==> src/rtl/tempsens_sar_ctrl_if.sv <==
// Bundle of the control and sensor signals of tempsens_sar_ctrl.
//   master : host/sensor side. Drives start/continuous/abort/settle and the
//            sensor's temp-delay line, and observes the controller outputs.
//   slave  : the SAR controller itself.
// Signals:
//   i_start, i_continuous, i_abort : conversion control
//   i_settle      : extra MEASURE cycles per bit trial
//   i_temp_delay  : sensor comparator output (asynchronous to clk)
//   o_dac_data, o_dac_en, o_precharge_n : sensor drive
//   o_busy, o_valid, o_result : status and result
interface tempsens_sar_ctrl_if #(
  parameter int N_VDAC   = 7,
  parameter int N_SETTLE = 4
);
  logic                i_start;
  logic                i_continuous;
  logic                i_abort;
  logic [N_SETTLE-1:0] i_settle;
  logic                i_temp_delay;
  logic [N_VDAC-1:0]   o_dac_data;
  logic                o_dac_en;
  logic                o_precharge_n;
  logic                o_busy;
  logic                o_valid;
  logic [N_VDAC-1:0]   o_result;

  modport master (
    output i_start, i_continuous, i_abort, i_settle, i_temp_delay,
    input  o_dac_data, o_dac_en, o_precharge_n, o_busy, o_valid, o_result
  );

  modport slave (
    input  i_start, i_continuous, i_abort, i_settle, i_temp_delay,
    output o_dac_data, o_dac_en, o_precharge_n, o_busy, o_valid, o_result
  );
endinterface

==> src/rtl/tempsens_sar_ctrl.sv <==
// Successive-approximation controller for a delay-based temperature sensor.
// Each bit trial runs PRECHARGE -> TRANSITION -> MEASURE (settle+3 cycles)
// -> EVAL, MSB first. After bit 0 the result is published in DONE with a
// one-cycle o_valid.
// Ports:
//   clk    : single clock, all state changes on its rising edge
//   rst_n  : asynchronous active-low reset
//   bus    : tempsens_sar_ctrl_if.slave (control inputs, sensor drive,
//            busy/valid/result outputs)
module tempsens_sar_ctrl #(
  parameter int N_VDAC   = 7,
  parameter int N_SETTLE = 4
) (
  input  logic                  clk,
  input  logic                  rst_n,
  tempsens_sar_ctrl_if.slave    bus
);

  localparam int BW = (N_VDAC > 1) ? $clog2(N_VDAC) : 1;
  localparam int CW = N_SETTLE + 1;
  localparam logic [N_VDAC-1:0] ONES = {N_VDAC{1'b1}};
  localparam logic [N_VDAC-1:0] ONE  = N_VDAC'(1);

  typedef enum logic [2:0] {
    ST_IDLE       = 3'd0,
    ST_PRECHARGE  = 3'd1,
    ST_TRANSITION = 3'd2,
    ST_MEASURE    = 3'd3,
    ST_EVAL       = 3'd4,
    ST_DONE       = 3'd5
  } state_t;

  state_t              state_r, state_s;
  logic [BW-1:0]       bit_r, bit_s;
  logic [N_VDAC-1:0]   code_r, code_s;
  logic [N_SETTLE-1:0] settle_r, settle_s;
  logic [CW-1:0]       cnt_r, cnt_s;
  logic [N_VDAC-1:0]   result_r, result_s;
  logic                meta_r, sync_r;
  logic [N_VDAC-1:0]   trial_s;
  logic [N_VDAC-1:0]   dac_data_s;
  logic                dac_en_s, precharge_n_s, valid_s;

  // Two-flop synchronizer for the asynchronous sensor output.
  always_ff @(posedge clk or negedge rst_n) begin
    if (!rst_n) begin
      meta_r <= 1'b0;
      sync_r <= 1'b0;
    end else begin
      meta_r <= bus.i_temp_delay;
      sync_r <= meta_r;
    end
  end

  // State and datapath registers.
  always_ff @(posedge clk or negedge rst_n) begin
    if (!rst_n) begin
      state_r  <= ST_IDLE;
      bit_r    <= '0;
      code_r   <= '0;
      settle_r <= '0;
      cnt_r    <= '0;
      result_r <= '0;
    end else begin
      state_r  <= state_s;
      bit_r    <= bit_s;
      code_r   <= code_s;
      settle_r <= settle_s;
      cnt_r    <= cnt_s;
      result_r <= result_s;
    end
  end

  // Next-state, datapath update and state-decoded sensor outputs.
  always_comb begin
    state_s       = state_r;
    bit_s         = bit_r;
    code_s        = code_r;
    settle_s      = settle_r;
    cnt_s         = cnt_r;
    result_s      = result_r;
    dac_en_s      = 1'b0;
    dac_data_s    = ONES;
    precharge_n_s = 1'b0;
    valid_s       = 1'b0;
    // code_r only holds committed bits above bit_r, so OR-ing in the
    // current bit yields the trial code with all lower bits zero.
    trial_s       = code_r | (ONE << bit_r);

    case (state_r)
      ST_IDLE: begin
        if (bus.i_start && !bus.i_abort) begin
          state_s  = ST_PRECHARGE;
          bit_s    = BW'(N_VDAC - 1);
          code_s   = '0;
          settle_s = bus.i_settle;
        end else begin
          state_s  = ST_IDLE;
        end
      end
      ST_PRECHARGE: begin
        dac_en_s = 1'b1;
        state_s  = ST_TRANSITION;
      end
      ST_TRANSITION: begin
        dac_en_s      = 1'b1;
        dac_data_s    = '0;
        precharge_n_s = 1'b1;
        cnt_s         = '0;
        state_s       = ST_MEASURE;
      end
      ST_MEASURE: begin
        dac_en_s      = 1'b1;
        dac_data_s    = trial_s;
        precharge_n_s = 1'b1;
        // settle+3 cycles: count 0 .. settle+2
        if (cnt_r == ({1'b0, settle_r} + CW'(2))) begin
          state_s = ST_EVAL;
        end else begin
          cnt_s   = cnt_r + CW'(1);
        end
      end
      ST_EVAL: begin
        dac_en_s      = 1'b1;
        dac_data_s    = trial_s;
        precharge_n_s = 1'b1;
        // Clearing the trial bit leaves exactly code_r.
        code_s        = sync_r ? trial_s : code_r;
        if (bit_r == BW'(0)) begin
          result_s = sync_r ? trial_s : code_r;
          state_s  = ST_DONE;
        end else begin
          bit_s    = bit_r - BW'(1);
          state_s  = ST_PRECHARGE;
        end
      end
      ST_DONE: begin
        dac_en_s = 1'b1;
        valid_s  = 1'b1;
        if (bus.i_continuous) begin
          state_s  = ST_PRECHARGE;
          bit_s    = BW'(N_VDAC - 1);
          code_s   = '0;
          settle_s = bus.i_settle;
        end else begin
          state_s  = ST_IDLE;
        end
      end
      default: begin
        state_s = ST_IDLE;
      end
    endcase

    // Abort wins over everything and must not publish a result.
    if ((state_r != ST_IDLE) && bus.i_abort) begin
      state_s  = ST_IDLE;
      result_s = result_r;
    end else begin
      state_s  = state_s;
    end
  end

  assign bus.o_dac_data    = dac_data_s;
  assign bus.o_dac_en      = dac_en_s;
  assign bus.o_precharge_n = precharge_n_s;
  assign bus.o_valid       = valid_s;
  assign bus.o_busy        = (state_r != ST_IDLE);
  assign bus.o_result      = result_r;

endmodule

==> src/flat_wrapper.sv <==
// flat-port wrapper written by rule: the top's interface ports become plain ports
module tempsens_sar_ctrl_flat 
#(
  parameter int N_VDAC   = 7,
  parameter int N_SETTLE = 4
)
  (clk, rst_n, bus_i_start, bus_i_continuous, bus_i_abort, bus_i_settle, bus_i_temp_delay, bus_o_dac_data, bus_o_dac_en, bus_o_precharge_n, bus_o_busy, bus_o_valid, bus_o_result);
  tempsens_sar_ctrl_if #(.N_VDAC(N_VDAC), .N_SETTLE(N_SETTLE)) bus_i ();
  input  logic clk;
  input  logic rst_n;
  input wire logic [$bits(bus_i.i_start)-1:0] bus_i_start;
  input wire logic [$bits(bus_i.i_continuous)-1:0] bus_i_continuous;
  input wire logic [$bits(bus_i.i_abort)-1:0] bus_i_abort;
  input wire logic [$bits(bus_i.i_settle)-1:0] bus_i_settle;
  input wire logic [$bits(bus_i.i_temp_delay)-1:0] bus_i_temp_delay;
  output wire logic [$bits(bus_i.o_dac_data)-1:0] bus_o_dac_data;
  output wire logic [$bits(bus_i.o_dac_en)-1:0] bus_o_dac_en;
  output wire logic [$bits(bus_i.o_precharge_n)-1:0] bus_o_precharge_n;
  output wire logic [$bits(bus_i.o_busy)-1:0] bus_o_busy;
  output wire logic [$bits(bus_i.o_valid)-1:0] bus_o_valid;
  output wire logic [$bits(bus_i.o_result)-1:0] bus_o_result;
  assign bus_i.i_start = bus_i_start;
  assign bus_i.i_continuous = bus_i_continuous;
  assign bus_i.i_abort = bus_i_abort;
  assign bus_i.i_settle = bus_i_settle;
  assign bus_i.i_temp_delay = bus_i_temp_delay;
  assign bus_o_dac_data = bus_i.o_dac_data;
  assign bus_o_dac_en = bus_i.o_dac_en;
  assign bus_o_precharge_n = bus_i.o_precharge_n;
  assign bus_o_busy = bus_i.o_busy;
  assign bus_o_valid = bus_i.o_valid;
  assign bus_o_result = bus_i.o_result;
  tempsens_sar_ctrl #(.N_VDAC(N_VDAC), .N_SETTLE(N_SETTLE)) u_core (.clk(clk), .rst_n(rst_n), .bus(bus_i));
endmodule
==> config.mk <==
export PLATFORM = ihp-sg13g2
export DESIGN_NAME = tempsens_sar_ctrl_flat
export DESIGN_NICKNAME = d
export VERILOG_FILES = /design/src/rtl/tempsens_sar_ctrl_if.sv /design/src/rtl/tempsens_sar_ctrl.sv /design/src/flat_wrapper.sv
export SDC_FILE = /design/constraint.sdc
export NUM_CORES = 1
export LEC_CHECK = 0
export BUFFER_PORTS_ARGS = -buffer_cell sg13g2_buf_4
export CAP_MARGIN = 20
export CORE_AREA = 18 18 123 105
export CTS_CLUSTER_SIZE = 4
export DETAILED_ROUTE_END_ITERATION = 7
export DIE_AREA = 0 0 141 123
export PLACE_DENSITY = 0.53
export SLEW_MARGIN = 20
export SYNTH_ARGS = -nofsm -noshare
export SYNTH_HDL_FRONTEND = slang
export SYNTH_SLANG_ARGS = --single-unit
export TNS_END_PERCENT = 50
==> constraint.sdc <==
create_clock -name clk -period 1.2 [get_ports clk]
set_input_delay 0.06 -clock clk [delete_from_list [all_inputs] [get_ports clk]]
set_output_delay 0.06 -clock clk [all_outputs]
set_load 0.1 [all_outputs]
# Yosys cells after proc, flatten, opt, wreduce, memory -nomap -nowiden
# Cells that the tools add are included.
# Widths: inputs -> output; s select.
# classes
add_sub_neg,3
eq_ne,11
shift,1
n_mux,23
n_bitwise,2
n_reduce_logical,17
# ops
operator,n
$mux 7,3
$pmux 7 s3,1
$mux 3,6
$pmux 3 s6,1
$pmux 7 s2,1
$pmux 5 s2,1
$pmux 3 s3,1
$reduce_and 3->1,3
$mux 4,2
$pmux 4 s2,1
$or 7x7->7,1
$shl 1x3->7 const A,1
$eq 3x2->1 const B,2
$eq 3x3->1 const B,2
$logic_not 3->1,2
$ne 2x2->1 const B,3
$reduce_bool 3->1,2
$add 4x2->5 const B,1
$add 5x1->5 const B,1
$eq 5x5->1,1
$mux 1,5
$mux 5,1
$reduce_or 5->1,1
$reduce_and 4->1,1
11 further kinds,13
# totals
regBits,31
output_inout_bits,18
wordCells,65

# Depth between registers and ports, before layout
# Gate-level depths: netlist of run 1.
# logic_depth
ltp_word,5
ltp_mapped,8
ltp_nobuf,6

# Least setup slack after synthesis of run 1
# No wires, ideal clock.
# synth_timing
kind,reg2out
start,reg u_core.state_r[2]
end,out bus_o_dac_data[3]
arrival_time_ns,1.890
required_ns,1.140
setup_slack_ns,-0.750
path_stages_with_launch,6
cell_sequence,dfrbpq_1 -> buf_2 -> nand2b_1 -> buf_4 -> nand2_1 -> a21oi_1
# synth_via
elab_chain_len,3
# synth_rtl
element,line,text
"start, declared",tempsens_sar_ctrl.sv:33,"state_t state_r, state_s;"
"start signal, assigned",tempsens_sar_ctrl.sv:65,state_r <= state_s;
$eq 3x2->1 / $eq 3x3->1 (equally long branches),tempsens_sar_ctrl.sv:90,case (state_r)
$reduce_or 2->1 (no line),-,
$pmux 7 s2 (*),tempsens_sar_ctrl.sv:90,
"end, declared",flat_wrapper.sv:16,output wire logic [$bits(bus_i.o_dac_data)-1:0] bus_o_dac_data;
# Mark *: on every way between the ends. The rest lies on a longest branch, timed or not.

# Worst setup path after layout of run 1
# layout_timing
start,reg u_core.settle_r[2]
end,reg u_core.cnt_r[3]
# layout_via
elab_chain_len,4
# layout_rtl
element,line,text
"start, declared",tempsens_sar_ctrl.sv:36,"logic [N_SETTLE-1:0] settle_r, settle_s;"
"start signal, assigned",tempsens_sar_ctrl.sv:68,settle_r <= settle_s;
$add 4x2->5,tempsens_sar_ctrl.sv:117,"if (cnt_r == ({1'b0, settle_r} + CW'(2))) begin"
$eq 5x5->1,tempsens_sar_ctrl.sv:117,
$ne 2x2->1 (no line),-,
$reduce_and 2->1 (no line),-,
"end signal, assigned",tempsens_sar_ctrl.sv:69,cnt_r <= cnt_s;
"end, declared",tempsens_sar_ctrl.sv:37,"logic [CW-1:0] cnt_r, cnt_s;"
# No other way between the ends.
# A chain may end at the register's enable or synchronous reset.

==> results of run 1 <==
[logic make-up (layout without fill, tap and decap cells)]
kind of cell / count (synthesis) / count (layout) / share of synthesized area
AND/OR/NAND/NOR: 80 / 80 / 0.232
XOR/XNOR: 3 / 3 / 0.0145
flip-flops: 31 / 31 / 0.505
multiplexers: 6 / 6 / 0.0368
buffers and inverters: 16 / 82 / 0.0434
AO/OA/AOI/OAI: 53 / 53 / 0.168
[where the power goes]
part	total [uW]	switching, uW	internal, uW
sequential	1650	81.5	1570
clock	518	242	276
combinational	977	571	406
[cell type report]
class / count / area, um2
Fill cell: 550 / 4770
Sequential cell: 31 / 1530
Multi-Input combinational cell: 142 / 1410
Timing Repair Buffer: 64 / 809
Clock buffer: 9 / 131
Inverter: 8 / 45.4
Clock inverter: 1 / 5.44
[synth_stat cells (all sizes together)]
library cell / n
nand4: 1
nand3b: 1
mux2: 6
a21oi: 26
nand2: 20
buf: 8
nand3: 6
nor2: 21
nor3: 4
or3: 2
xnor2: 3
nor4: 1
inv: 8
nand2b: 5
a21o: 4
a221oi: 1
and2: 6
o21ai: 22
dfrbpq: 31
or4: 4
nor2b: 9
[per-stage QoR]
step	setup slack [ns]	util	cell area [um2]	setup TNS (ns)	total power, uW
global placement	0.0782	0.407	3540	0	2530
global route	-0.0376	0.452	3930	-0.109	3290
finish	0.0353	0.452	3930	0	3150
CTS	0.00809	0.437	3810	0	3110
floorplan	-0.203	-	3060	-1.04	2270
detailed placement	0.0368	0.407	3540	0	2520
[registers in the layout, summed over array words and instances, names as in the netlist]
name and count:
u_core.bus.o_result 7, u_core.code_r 7, u_core.cnt_r 5, u_core.settle_r 4
u_core.bit_r 3, u_core.state_r 3, u_core.meta_r 1, u_core.sync_r 1
[cells in the final DEF, fill, tap and decap left out, types with 3 or more instances in the layout]
cell / netlist / final
a21oi_2: 1 / 5
dfrbpq_2: 0 / 6
buf_1: 1 / 28
mux2_1: 5 / 5
dfrbpq_1: 31 / 25
o21ai_1: 22 / 22
nand2b_1: 5 / 5
nor2_1: 20 / 17
inv_1: 8 / 8
nand2_1: 18 / 16
nor3_1: 4 / 4
or4_1: 4 / 4
xnor2_1: 3 / 3
nor2_2: 1 / 4
nand2_2: 2 / 4
nand3_1: 6 / 6
buf_4: 3 / 31
buf_8: 0 / 10
nor2b_2: 0 / 4
a21o_1: 4 / 4
nor2b_1: 9 / 5
a21oi_1: 25 / 21
and2_1: 6 / 6
[metal layers]
layer | up-vias | part of all wire | track usage
Metal1 | 808 | - | -
Metal2 | 659 | 0.50 | 0.108
Metal3 | 5 | 0.50 | 0.0863
Metal4 | 0 | 0.0024 | 0
Metal5 | - | 0 | 0
[what timing repair did]
action | CTS | global route
hold buffers | 2 | 0
gates resized for setup | 13 | 9
setup buffers | 1 | 11
hold endpoints to repair | 2 | 0
pin swaps | 0 | 6
endpoints found under the setup margin | 8 | 19
[path summary, 6_finish.rpt]
path                            slack, ns               start  cells after the start            endpoint
min in group asynchronous            0.05               rst_n                      1    u_core.code_r[3]
max in group asynchronous            0.83               rst_n                      2     u_core.cnt_r[2]
worst max register to register       0.04  u_core.settle_r[2]                      7     u_core.cnt_r[3]
worst max-delay path                 0.04  u_core.settle_r[2]                      7     u_core.cnt_r[3]
worst min-delay path                 0.03     bus_i_settle[0]                      2  u_core.settle_r[0]
worst min register to register       0.19       u_core.meta_r                      0       u_core.sync_r
==> metrics.cfg, run 1 <==
[job]
cap_viol_max_count = 0

[critical_path]
critical_path_arrival_ns = 1.27
slowest_stage = a221oi_1
path_class = register to register
cp_max_fo = 5
max_stage_delay_ns = 0.23
start_kind = register
worst-path-buf-inv = 1
cp_data_required_time_ns = 1.31
end_kind = register
crit_chain = nand2_2, xnor2_1, a221oi_1, nor2_2, buf_4, or4_1, nand3_1
cpLargestDelayFamily = simple AND/OR/NAND/NOR gates

[global_routing]
grt_pass1_vias = 1512
grt_max_degree = 9
antenna_found_initial = 0
grt_pass1_wl_mm = 9.22
grt_util_all_layers = 0.0482
gr-total-overflow = 0

[sta]
hold_viol = 0
period_needed_ns = 1.16
finClkSkew_ns = 0.00528
setup_viol = 0
timing.slew.headroom = 0.899
rsz0062_at_grt = true
period_share = 0.971
drv_fanout = 0
timing.fmax_mhz = 859
drv_slew = 0
worst_pin_slew_ns = 0.254
hold_slack_ns = 0.0270

[cts]
cts_buffers = 9
clkSinkCount = 31
cts_buffer_depth = 2
htreeDepth = 3
cts.clk_slew.worst_paths_ns = 0.04
cts_tree = built
ctsRootBufferMaster = buf_4
clk_latency_ns = 0.22

[route]
metal3_length_mm = 2.88
route.metal4.wl_um = 14
routed_wl_mm = 5.78
dr.pass1.iters = 4
routedWlPerCell_um = 22.7
drt-metal2-wl_mm = 2.89
via_count = 1472
avgViaCountPerCell = 5.77
drt_iter0_drc = 38
drc = 0
ant_nets = 0

[logic_synthesis]
yosys.area.top_type_share = 0.505
synthTopCellsByArea = dfrbpq_1 (50%), a21oi_1 (7.5%), o21ai_1 (6.6%), nor2_1 (4.8%), nand2_1 (4.3%)
seq_area_frac_synth = 0.505
ys_ff_latch = 31
syn_inst = 189
yosys_warnings = 1
synth_nets = 199
syn-mean-instance-area_um2 = 15.9
synth_top_cell_by_area = dfrbpq_1
synth_cell_types = 27
netlist_area_um2 = 3010

[cells_and_area]
layout.nets = 266
instances_no_fill = 255
drive_gt1_frac = 0.267
area_delta_synth_final_pct = 30.8
num_antenna_cells = 0

[floorplan]
dieHeight_um = 123
taps = 0
rows = 22
start_util = 0.346
die_x_um = 141
core-area_um2 = 8700
die-area_um2 = 17300
io_pins = 28

[place]
gp_congestion = 0.469
hpwl_mm = 4.33
port_buffers = 27
dp.cells = 232

[pwr]
p_per_area_nw_per_um2 = 800
ir_drop_mv = 18.8
p_leak_uw = 0.319

[min_path]
hold_class = primary input to register

[outcome]
status = completed

(Power assumes the default switching activity.)
==> run 2, diff against run 1 <==
--- a/config.mk
+++ b/config.mk
@@ -12,6 +12,7 @@
 export DETAILED_ROUTE_END_ITERATION = 7
 export DIE_AREA = 0 0 141 123
 export PLACE_DENSITY = 0.53
+export RECOVER_POWER = 50
 export SLEW_MARGIN = 20
 export SYNTH_ARGS = -nofsm -noshare
 export SYNTH_HDL_FRONTEND = slang
==> metrics.cfg, run 2 (synthesis gave the netlist of run 1 again) <==
[outcome]
status = completed

[critical_path]
path_class = register to register
slowest_stage = a221oi_1
start_kind = register
end_kind = register
worst-path-buf-inv = 1
critical_path_arrival_ns = 1.27
max_stage_delay_ns = 0.23
cp_max_fo = 5
cp_data_required_time_ns = 1.31
crit_chain = nand2_2, xnor2_1, a221oi_1, nor2_2, buf_4, or4_1, nand3_1
cpLargestDelayFamily = simple AND/OR/NAND/NOR gates

[sta]
rsz0062_at_grt = true
timing.fmax_mhz = 859
finClkSkew_ns = 0.00514
setup_viol = 0
worst_pin_slew_ns = 0.427
period_share = 0.970
drv_fanout = 0
drv_slew = 0
timing.slew.headroom = 0.830
finalWorstSetupSlack_ns = 0.0360
period_needed_ns = 1.16
hold_viol = 0

[route]
route.metal4.wl_um = 5
routed_wl_mm = 5.77
drt-metal2-wl_mm = 2.88
metal3_length_mm = 2.89
avgViaCountPerCell = 5.79
drt_iter0_drc = 35
dr.pass1.iters = 4
ant_nets = 0
drc = 0
via_count = 1476
routedWlPerCell_um = 22.6

[pwr]
sw_frac_of_total = 0.285
ir_drop_mv = 18.8
p_leak_uw = 0.320
pwr-share-clk = 0.165
p_per_area_nw_per_um2 = 805
pwr-share-comb = 0.309
p_int_uw = 2240
p_sw_uw = 894
p_seq_frac = 0.526

[cts]
cts_tree = built
ctsRootBufferMaster = buf_4
cts_buffer_depth = 2
clkSinkCount = 31
htreeDepth = 3
clk_latency_ns = 0.22
cts.clk_slew.worst_paths_ns = 0.04
cts_buffers = 9

[floorplan]
start_util = 0.346
die-area_um2 = 17300
core-area_um2 = 8700
dieHeight_um = 123
rows = 22
io_pins = 28
die_x_um = 141
taps = 0

[cells_and_area]
final_common_cell = buf_1
layout.nets = 266
area_delta_synth_final_pct = 29.6
num_antenna_cells = 0
fillerInstances = 553
multi_input_area_um2 = 1410
layout.area.seq_um2 = 1530
fin_area_um2 = 3900
final_cell_mix = buf_1 (33), buf_4 (25), dfrbpq_1 (25), o21ai_1 (22), a21oi_1 (21)
drive_gt1_frac = 0.243

[job]
cap_viol_max_count = 0

[place]
port_buffers = 27
dpl_worst_slack_ns = 0.0368
hpwl_mm = 4.33
dpl-instance-area_um2 = 3540
gp_congestion = 0.469

[global_routing]
grt_max_degree = 9
grt_util_all_layers = 0.0482
grt_pass1_vias = 1512
grt_pass1_wl_mm = 9.22
gr-total-overflow = 0
antenna_found_initial = 0

[min_path]
hold_class = primary input to register

run 2: cell types whose count changed in the layout (fill, tap and decap cells not counted):
cell           previous run  this run
buf_4                    31        25
buf_1                    28        33
dlygate4sd2_1             0         1
run 2: area by class of cell:
type / instances / share of cell area
sequential: 31 / 0.392
clock inverter: 1 / 0.00140
clock buffer: 9 / 0.0335
timing repair buffer: 64 / 0.198
inverter: 8 / 0.0116
multi-input combinational: 142 / 0.363
run 2: power groups by stage:
stage               combinational [uW]  sequential [uW]  clock (uW)
floorplan                          567             1700           0
global placement                   869             1660           0
detailed placement                 865             1660           0
CTS                                930             1650         533
global route                      1040             1660         578
finish                             969             1650         518
run 2: path summary, 6_finish.rpt:
kind,from,endpoint,slack (ns),cells after the start
hold / removal,bus_i_settle[0],u_core.settle_r[0],0.03,2
min in group asynchronous,rst_n,u_core.code_r[3],0.16,1
setup reg to reg,u_core.settle_r[2],u_core.cnt_r[3],0.04,7
hold reg to reg,u_core.meta_r,u_core.sync_r,0.19,0
setup / recovery,u_core.settle_r[2],u_core.cnt_r[3],0.04,7
max in group asynchronous,rst_n,u_core.cnt_r[2],0.73,2
run 2: what timing repair did:
action / 4_1_cts / 5_1_grt
hold buffers: 2 / 0
endpoints found under the hold margin: 2 / 0
gates resized for setup: 13 / 9
setup buffers: 1 / 11
pin swaps: 0 / 6
setup endpoints to repair: 8 / 19
run 2: routing by layer:
| layer | track usage | vias up | share of wire |
|---|---|---|---|
| Metal1 | - | 808 | - |
| Metal3 | 0.0863 | 2 | 0.50 |
| Metal4 | 0 | 0 | 0.00087 |
| Metal2 | 0.108 | 666 | 0.50 |
| Metal5 | 0 | - | 0 |
run 2: through the flow:
stage          setup TNS (ns)  power (uW)  hold slack [ns]  instances  utilization
6_report                    0        3140           0.0268        255        0.448
5_1_grt                -0.109        3290          0.00376        255        0.448
4_1_cts                     0        3110           0.0198        244        0.437
3_5_place_dp                0        2520            0.152        232        0.407
3_3_place_gp                0        2530            0.152        232        0.407
2_1_floorplan           -1.04        2270           0.0922        189            -
==> run 3, diff against run 2 <==
--- a/config.mk
+++ b/config.mk
@@ -5,12 +5,13 @@
 export SDC_FILE = /design/constraint.sdc
 export NUM_CORES = 1
 export LEC_CHECK = 0
+export ABC_AREA = 1
 export BUFFER_PORTS_ARGS = -buffer_cell sg13g2_buf_4
 export CAP_MARGIN = 20
-export CORE_AREA = 18 18 123 105
+export CORE_AREA = 18 18 125 107
 export CTS_CLUSTER_SIZE = 4
 export DETAILED_ROUTE_END_ITERATION = 7
-export DIE_AREA = 0 0 141 123
+export DIE_AREA = 0 0 143 125
 export PLACE_DENSITY = 0.53
 export RECOVER_POWER = 50
 export SLEW_MARGIN = 20
==> metrics.cfg, run 3 <==
[cells_and_area]
final_cell_mix = nand2_1 (43), inv_1 (28), buf_1 (28), dfrbpq_1 (27), buf_4 (25)
fillerInstances = 609
layout.nets = 286
area_delta_synth_final_pct = 28.0
drive_gt1_frac = 0.214
final_common_cell = nand2_1
num_antenna_cells = 0

[critical_path]
cp_data_required_time_ns = 1.14
reg2reg_from = u_core.state_r[1]
cp_max_fo = 7
worstReg2RegEnd = u_core.bit_r[0]
path_class = register to output pin
reg2regPathDepth = 7
end_kind = output pin
crit_chain = buf_1, nor3_2, nor2_2, o21ai_1, buf_8
max_stage_delay_ns = 0.20
slowest_stage = dfrbpq_2
start_kind = register
critical_path_arrival_ns = 1.07
r2r_slack_ns = 0.10

[sta]
setup_viol = 0
timing.slew.headroom = 0.833
setup_tns_ns = 0
period_needed_ns = 1.13
drv_fanout = 0
hold_viol = 0
hold_slack_ns = 0.0770
finClkSkew_ns = 0.00884
timing.fmax_mhz = 881
drv_slew = 0
worst_pin_slew_ns = 0.420
period_share = 0.946
rsz0062_at_grt = true

[route]
drc = 0
metal3_length_mm = 2.78
dr.pass1.iters = 5
routed_wl_mm = 5.88
routedWlPerCell_um = 20.9
route.metal4.wl_um = 65
avgViaCountPerCell = 5.57
drt-metal2-wl_mm = 3.03
via_count = 1565
drt_iter0_drc = 101
ant_nets = 0

[global_routing]
grt_pass1_vias = 1641
antenna_found_initial = 0
grt_util_all_layers = 0.0482
gr-total-overflow = 0
grt_pass1_wl_mm = 9.54
grt_max_degree = 9

[cts]
clkSinkCount = 31
cts.clk_slew.worst_paths_ns = 0.03
ctsRootBufferMaster = buf_4
cts_buffer_depth = 2
cts_tree = built
cts_buffers = 9
clk_latency_ns = 0.23
htreeDepth = 3

[pwr]
p_leak_uw = 0.345
p_per_area_nw_per_um2 = 1050
ir_drop_mv = 11.6

[logic_synthesis]
ys_top_cells_by_count = nand2_1 (45), dfrbpq_1 (31), inv_1 (30)
yosys.area.top_type_share = 0.488
synth_nets = 226
netlist_area_um2 = 3110
synthTopCellsByArea = dfrbpq_1 (49%), nand2_1 (11%), o21ai_1 (6.7%), inv_1 (5.3%), nor2_1 (4.4%)
synth_most_common_cell = nand2_1
ys_ff_latch = 31
syn_inst = 216
syn-mean-instance-area_um2 = 14.4
yosys_warnings = 1
synth_cell_types = 21
seq_area_frac_synth = 0.488
synth_top_cell_by_area = dfrbpq_1
ys.flop_type = dfrbpq_1

[min_path]
hold_class = primary input to register
hp-start = bus_i_abort
whs_path_depth = 4
min_to = u_core.state_r[2]

[job]
cap_viol_max_count = 0

[floorplan]
core-area_um2 = 9260
io_pins = 28
die_x_um = 143
dieHeight_um = 125
rows = 23
die-area_um2 = 17900
start_util = 0.336
taps = 0

[place]
gp_congestion = 0.480
hpwl_mm = 4.34
port_buffers = 27

[outcome]
status = completed

run 3: metrics by stage:
step	cells	power, uW	utilization	instance area [um2]	setup slack, ns
after floorplan	216	2940	-	3140	-0.232
after global placement	253	3400	0.389	3600	0.111
after detailed placement	253	3400	0.389	3600	0.125
after CTS	277	4070	0.422	3910	0.0168
after global routing	281	4380	0.430	3980	-0.0261
final	281	4160	0.430	3980	0.0652
run 3: cell type report:
| class | count | area, um2 | share of cell area |
|---|---|---|---|
| flip-flops and latches | 31 | 1530 | 0.383 |
| multi-input cells | 150 | 1420 | 0.358 |
| repair buffers | 51 | 653 | 0.164 |
| inverters | 33 | 198 | 0.0497 |
| clock buffers | 15 | 174 | 0.0438 |
| clock inverters | 1 | 5.44 | 0.00137 |
run 3: layer usage:
| metal | vias up | share of wire | global-route usage |
|---|---|---|---|
| Metal2 | 712 | 0.52 | 0.108 |
| Metal1 | 841 | - | - |
| Metal4 | 0 | 0.011 | 0 |
| Metal5 | - | 0 | 0 |
| Metal3 | 12 | 0.47 | 0.0863 |
run 3: how the worst max path moves through the flow:
stage                           start                 end  cells past startpoint
floorplan           u_core.state_r[2]   bus_o_dac_data[0]                      5
global placement    u_core.state_r[1]  u_core.settle_r[2]                      9
detailed placement  u_core.state_r[1]  u_core.settle_r[3]                      9
CTS                 u_core.state_r[1]   bus_o_dac_data[6]                      7
global route        u_core.state_r[1]   bus_o_dac_data[4]                      5
finish              u_core.state_r[1]   bus_o_dac_data[4]                      5
run 3: kinds of logic (layout without fill, tap and decap cells):
family,after synthesis,in the layout,synth area share
AND/OR/NAND/NOR,100,100,0.265
XOR/XNOR,4,4,0.0187
flip-flops,31,31,0.488
multiplexers,7,7,0.0408
buffers and inverters,35,100,0.0653
AO/OA/AOI/OAI,39,39,0.122
run 3: where the power goes:
part / total (uW) / switching [uW] / internal, uW
Clock: 607 / 274 / 333
Sequential: 1730 / 113 / 1610
Combinational: 1830 / 1250 / 582
run 3: repair_timing:
action | 4_1_cts | 5_1_grt
pin swaps | 4 | 5
hold buffers | 5 | 0
setup endpoints to repair | 7 | 12
hold endpoints to repair | 5 | 0
setup buffers | 3 | 4
gates resized for setup | 3 | 13
run 3: critical path, delay by kind of cell (launching register included):
family	cells	cell delay, ns
buffers and inverters	2	0.23
and+or+nand+nor	2	0.26
DFF	1	0.20
AOI/OAI and AO/OA	1	0.17
